--- src/rtl/notg_arbiter.sv ---
// rtl/notg_arbiter.sv - 4-way round-robin arbiter returning the inverted granted operand (optional NOTG_ARB_CNT_EN adds done_cnt)
module notg_arbiter #(
    parameter int W = 8
) (
    input  logic           clk,
    input  logic           rst,
    input  logic [3:0]     req,
    input  logic [4*W-1:0] din,
    output logic [3:0]     gnt,
    input  logic           out_ready,
    output logic           out_valid,
    output logic [1:0]     out_id,
    output logic           busy,
    output logic [W-1:0]   out_data
`ifdef NOTG_ARB_CNT_EN
    ,
    output logic [15:0]    done_cnt
`endif
);

    typedef enum logic [1:0] {
        IDLE   = 2'd0,
        XFER   = 2'd1,
        RESULT = 2'd2
    } state_t;

    state_t         r_state;
    logic [1:0]     r_ptr;
    logic [1:0]     r_win;
    logic [3:0]     r_gnt;
    logic           r_out_valid;
    logic [1:0]     r_out_id;
    logic [W-1:0]   r_out_data;

    logic           w_found;
    logic [1:0]     w_win;
    logic [1:0]     w_idx;
    logic [W-1:0]   w_operand;

    // Round-robin scan starting at the pointer; the first requester found wins
    always_comb begin
        w_found = 1'b0;
        w_win   = r_ptr;
        w_idx   = r_ptr;
        for (int k = 0; k < 4; k++) begin
            w_idx = r_ptr + 2'(k);
            if (!w_found && req[w_idx]) begin
                w_found = 1'b1;
                w_win   = w_idx;
            end
        end
    end

    assign w_operand = din[int'(r_win)*W +: W];

    // Transfer FSM: IDLE samples requests, XFER shows the grant for one cycle, RESULT holds until accepted
    always_ff @(posedge clk) begin
        if (rst) begin
            r_state     <= IDLE;
            r_ptr       <= 2'd0;
            r_win       <= 2'd0;
            r_gnt       <= 4'd0;
            r_out_valid <= 1'b0;
            r_out_id    <= 2'd0;
            r_out_data  <= '0;
        end else begin
            case (r_state)
                IDLE: begin
                    if (w_found) begin
                        r_state <= XFER;
                        r_win   <= w_win;
                        r_ptr   <= w_win + 2'd1;
                        r_gnt   <= 4'b0001 << w_win;
                    end
                end
                XFER: begin
                    r_state     <= RESULT;
                    r_gnt       <= 4'd0;
                    r_out_valid <= 1'b1;
                    r_out_id    <= r_win;
                    r_out_data  <= ~w_operand;
                end
                RESULT: begin
                    if (out_ready) begin
                        r_state     <= IDLE;
                        r_out_valid <= 1'b0;
                    end
                end
                default: begin
                    r_state     <= IDLE;
                    r_gnt       <= 4'd0;
                    r_out_valid <= 1'b0;
                end
            endcase
        end
    end

`ifdef NOTG_ARB_CNT_EN
    logic [15:0] r_done_cnt;

    // Count accepted results, sticking at the maximum value
    always_ff @(posedge clk) begin
        if (rst) begin
            r_done_cnt <= 16'd0;
        end else if (r_state == RESULT && out_ready && r_done_cnt != 16'hFFFF) begin
            r_done_cnt <= r_done_cnt + 16'd1;
        end
    end

    assign done_cnt = r_done_cnt;
`endif

    assign gnt       = r_gnt;
    assign out_valid = r_out_valid;
    assign out_id    = r_out_id;
    assign out_data  = r_out_data;
    assign busy      = (r_state != IDLE);

endmodule
--- config.mk ---
export PLATFORM = asap7
export DESIGN_NAME = notg_arbiter
export DESIGN_NICKNAME = d
export VERILOG_FILES = /design/src/rtl/notg_arbiter.sv
export SDC_FILE = /design/constraint.sdc
export NUM_CORES = 1
export LEC_CHECK = 0
export BUFFER_PORTS_ARGS = -buffer_cell BUFx2_ASAP7_75t_R
export CORE_MARGIN = 1.2
export CORE_UTILIZATION = 50
export CORNER = TC
export DETAILED_ROUTE_END_ITERATION = 6
export HOLD_SLACK_MARGIN = 15.0
export PLACE_DENSITY = 0.8
export SYNTH_ARGS = -nofsm -noshare
export SYNTH_HDL_FRONTEND = slang
export SYNTH_SLANG_ARGS = --single-unit
--- constraint.sdc ---
# times in ps, capacitances in fF
create_clock -name clk -period 230 [get_ports clk]
set_input_delay 11.5 -clock clk [delete_from_list [all_inputs] [get_ports clk]]
set_output_delay 11.5 -clock clk [all_outputs]
set_load 0.5 [all_outputs]
# After elaboration in Yosys (flattened, before gate mapping)
# Cells that the tools add are included.
[classes] n_eq_ne=4 add_sub_neg=4 shift=2 order_cmp=4 n_reduce_logical=12 bitwise=3 n_mux=22
[ops] operator="$shiftx A32 B6 Y8" count=1
[ops] operator="$lt A2 B3 Y1 const B" count=4
[ops] operator="$mux W2" count=5
[ops] operator="$mux W1" count=9
[ops] operator="$bmux W1 S2" count=4
[ops] operator="$not A8 Y8" count=1
[ops] operator="$pmux W4 S2" count=1
[ops] operator="$reduce_and A2 Y1" count=4
[ops] operator="$pmux W2 S3" count=1
[ops] operator="$add A2 B1 Y2 const B" count=2
[ops] operator="$add A2 B2 Y2 const B" count=2
[ops] operator="$mux W4" count=1
[ops] operator="$ne A2 B2 Y1 const B" count=2
[ops] operator="$shl A1 B2 Y4 const A" count=1
[ops] operator="$logic_and A1 B1 Y1" count=3
[ops] operator="$logic_not A1 Y1" count=3
[ops] operator="$pmux W1 S3" count=1
[ops] operator="$eq A2 B1 Y1 const B" count=1
[ops] operator="$eq A2 B2 Y1 const B" count=1
[ops] operator="$logic_not A2 Y1" count=1
[ops] operator="$not A1 Y1" count=2
[ops] operator="$reduce_bool A2 Y1" count=1
[totals] input_bits=39 output_inout_bits=16 ff_bits=21 word_cells=58

# Longest topological paths before layout
[logic_depth] word_depth=15 depth_mapped=5 depth_no_buf=5

# Worst setup path before layout
# Ideal clock, no wire load.
[synth_path] path_kind="register -> register" startpoint="register r_state[0]" endpoint="register r_out_data[0], in the netlist out_data[0]" slack_ps=17.6 n_path_buf=1 setup_ps=20.2 path_stages_with_launch=6 required_time_ps=209.8 arrival_ps=192.2 cell_sequence="DFFHQNx1 INVx2 NAND2x1 BUFx3 INVx1 OA211x2"
[synth_via] elab_chain_len=1
[synth_rtl] element="from (decl)" line="27" rtl="state_t r_state;"
[synth_rtl] element="from (signal assigned)" line="59" rtl="r_state <= IDLE;"
[synth_rtl] element="from (signal assigned)" line="70" rtl="r_state <= XFER;"
[synth_rtl] element="from (signal assigned)" line="77" rtl="r_state <= RESULT;"
[synth_rtl] element="$eq A2 B1 Y1" line="67" rtl="case (r_state)"
[synth_rtl] element="to (signal assigned)" line="81" rtl="r_out_data <= ~w_operand;"
[synth_rtl] element="to (decl)" line="33" rtl="logic [W-1:0] r_out_data;"
# Every way passes these cells.
# A chain may end at the register's enable or synchronous reset.

# Worst setup path in the final report
[layout_path] startpoint="register r_ptr[1]" endpoint="register r_ptr[1]"
[layout_via] elab_chain_len=13
[layout_rtl] element="from (decl)" line="28" rtl="logic [1:0] r_ptr;"
[layout_rtl] element="from (signal assigned)" line="72" rtl="r_ptr <= w_win + 2'd1;"
[layout_rtl] element="parallel branches: the longest is 13 deep, another holds $add A2 B1 Y2"
# Several ways; the timed one is not identified. The select of a mux whose other input is x is not followed.

==> flow_metrics.env <==
export IMPL_outcome="finished clean"
export IMPL_fin_area_um2=24.4
export IMPL_p_comb_share_pct=39.6
export IMPL_start_util_pct=51.7
export IMPL_die_y_um=8.50
export IMPL_power_leakage_nw=20.4
export IMPL_drt_iter0_markers=33
export IMPL_clock_sinks=21
export IMPL_grt_pass1_wl_um=660
export IMPL_synthTopCellsByArea="DFFHQNx1 (33%), OA211x2 (18%), NAND2x1 (11%)"
export IMPL_totalPowerFinal_mw=0.338
export IMPL_internal_power_mw=0.233
export IMPL_fmax_ghz=4.53
export IMPL_yosys_area_top_type_share_pct=33.0
export IMPL_vias=1624
export IMPL_place_gp_congestion=0.487
export IMPL_synth_distinct_cells=23
export IMPL_dpl_cell_area_um2=23.6
export IMPL_syn_nets=205
export IMPL_cts_root_buffer="BUFx2"
export IMPL_ir_drop_v=0.00470
export IMPL_p_switching_mw=0.104
export IMPL_first_global_vias=1589
export IMPL_wl_m3_um=182
export IMPL_dpl_hpwl_um=334
export IMPL_post_route_drc_count=0
export IMPL_grt_max_degree=21
export IMPL_maxCapViolCount=0
export IMPL_yosysMostFrequentCell="INVx1"
export IMPL_viasPerCell=6.01
export IMPL_fin_crit_sh_pct=96.0
export IMPL_synth_area_um2=18.6
export IMPL_grt_busiest_layer="M2"
export IMPL_cellPowerDensity_mw_per_mm2=13800
export IMPL_start_kind="flop"
export IMPL_cp_max_fo=6
export IMPL_power_frac_clock_pct=19.2
export IMPL_drt_m2_wl_um=139
export IMPL_hold_violations=0
export IMPL_fin_skew_ps=4.07
export IMPL_fill_cells=201
export IMPL_ant_nets=0
export IMPL_clk_latency_ps=47
export IMPL_synth_warnings=1
export IMPL_critPathRequiredTime_ps=270
export IMPL_setup_viol=0
export IMPL_rsz0062_at_grt="no"
export IMPL_ys_seq_area_share_pct=33.0
export IMPL_fin_crit_ps=221
export IMPL_holdCritPathClass="in -> reg"
export IMPL_io_pin_count=55
export IMPL_worst_pin_slew_ps=89.1
export IMPL_clock_path_buffers=2
export IMPL_wl_m4_um=54
export IMPL_synth_top_cell_by_area="DFFHQNx1"
export IMPL_row_count=22
export IMPL_m2_usage_pct=14.2
export IMPL_overflow=0
export IMPL_m4_usage_pct=3.55
export IMPL_synth_area_per_cell_um2=0.112
export IMPL_ff2ff_setup_slack_ps=9
export IMPL_cts_tree="done"
export IMPL_cts_max_level=1
export IMPL_nets=266
export IMPL_cts_inserted_buffers=3
export IMPL_max_slew_margin_rel_pct=72.2
export IMPL_io_buffers=54
export IMPL_ys_top_cells_by_count="INVx1 (41), OA211x2 (28), NAND2x1 (24)"
export IMPL_diodes=0
export IMPL_m3_usage_pct=13.9
export IMPL_first_pass_iters=3
export IMPL_ys_ff_latch=21
export IMPL_maxSlewViolCount=0
export IMPL_core_area_um2=35.9
export IMPL_avgRoutedWirePerCell_um=1.49
export IMPL_netlist_instances=166
export IMPL_clk_pin_slew_ps=37
export IMPL_die_width_um=8.50
export IMPL_wl_um=403
export IMPL_syn2layout_area_growth_pct=31.5
export IMPL_post_cts_setup_buffer_count=0
export IMPL_layout_drive_gt1_share_pct=48.7
export IMPL_arrival_ps=260
export IMPL_dieArea_um2=72.2
export IMPL_synthArstFlopShare_pct=0
export IMPL_critPathKind="reg -> reg"
export IMPL_seqPwrFrac_pct=41.2
export IMPL_swShare_pct=30.8
export IMPL_grt_total_usage_pct=7.12
export IMPL_synth_ff_type="DFFHQNx1"
export IMPL_end_kind="flop"
-- layout make-up --
class | count | area [um2] | share of cell area [%]
repair buffers | 64 | 4.80 | 19.6
inverters | 42 | 1.85 | 7.58
flip-flops and latches | 21 | 6.12 | 25.1
well taps | 44 | 1.28 | 5.25
multi-input cells | 95 | 9.94 | 40.7
clock buffers | 4 | 0.423 | 1.73
-- layout by cell type, fill, tap and decap left out, types with 3 or more instances in the layout --
| cell | Yosys | layout |
|---|---|---|
| AO21x1 | 5 | 5 |
| OR3x1 | 13 | 13 |
| BUFx2 | 3 | 62 |
| INVx1 | 41 | 41 |
| BUFx3 | 3 | 4 |
| OA211x2 | 28 | 28 |
| AOI21x1 | 6 | 6 |
| AND2x2 | 3 | 3 |
| NAND2x1 | 24 | 23 |
| AO221x2 | 3 | 3 |
| DFFHQNx1 | 21 | 21 |
-- power by group through the flow --
stage	combinational (mW)	sequential, mW	clock, mW
after floorplan	0.0997	0.142	0
after global placement	0.130	0.143	0
after detailed placement	0.132	0.144	0
after CTS	0.134	0.139	0.0650
after global routing	0.141	0.140	0.0683
final	0.134	0.139	0.0648
-- metal layers --
layer  part of all wire (%)  vias to the layer above
M7                        0                        -
M4                       13                       27
M1                        -                      669
M2                       34                      815
M5                      6.5                        0
M3                       45                      113
M6                        0                        0
-- path summary, 6_finish.rpt --
kind,start,endpoint,depth (start not counted)
worst max-delay path,r_ptr[1],r_ptr[1],5
worst max register to register,r_ptr[1],r_ptr[1],5
worst min register to register,gnt[2],gnt[2],3
worst min-delay path,out_ready,r_state[1],5
-- through the flow --
| stage | std cells | hold slack, ps | util [%] | worst slack (ps) | setup TNS, ps |
|---|---|---|---|---|---|
| 2_1_floorplan | 166 | 24.0 | - | 17.6 | 0 |
| 3_3_place_gp | 261 | 35.7 | 65.6 | 2.15 | 0 |
| 3_5_place_dp | 261 | 35.9 | 65.6 | -5.62 | -40.1 |
| 4_1_cts | 270 | 17.5 | 68.0 | 9.09 | 0 |
| 5_1_grt | 270 | 17.3 | 68.0 | 2.48 | 0 |
| 6_report | 270 | 18.0 | 68.0 | 9.30 | 0 |
-- worst max-delay path, cell delays in order (launching register included) --
cell and delay [ps]:
DFFHQNx1 72, INVx1 20, AO221x2 40, AOI21x1 30
XNOR2x1 29, AO21x2 23
-- flip-flops by register name, summed over array words and instances, names as in the netlist --
name       flops
out_data       8
r_ptr          2
out_valid      1
r_state        2
gnt            4
r_win          2
out_id         2
-- what timing repair did --
action,in CTS,in global routing
endpoints found under the setup margin,8,0
gates resized for setup,1,0
endpoints found under the hold margin,5,0
hold buffers,5,0
-- kinds of logic (layout without fill, tap and decap cells) --
kind of cell | count (synthesis) | in the layout | synth area share [%]
AO/OA/AOI/OAI | 47 | 47 | 29.2
AND/OR/NAND/NOR | 47 | 47 | 23.1
flip-flops | 21 | 21 | 33.0
XOR/XNOR | 1 | 1 | 0.942
buffers and inverters | 50 | 110 | 13.8
Note: power is estimated with default switching activity, not from simulation.
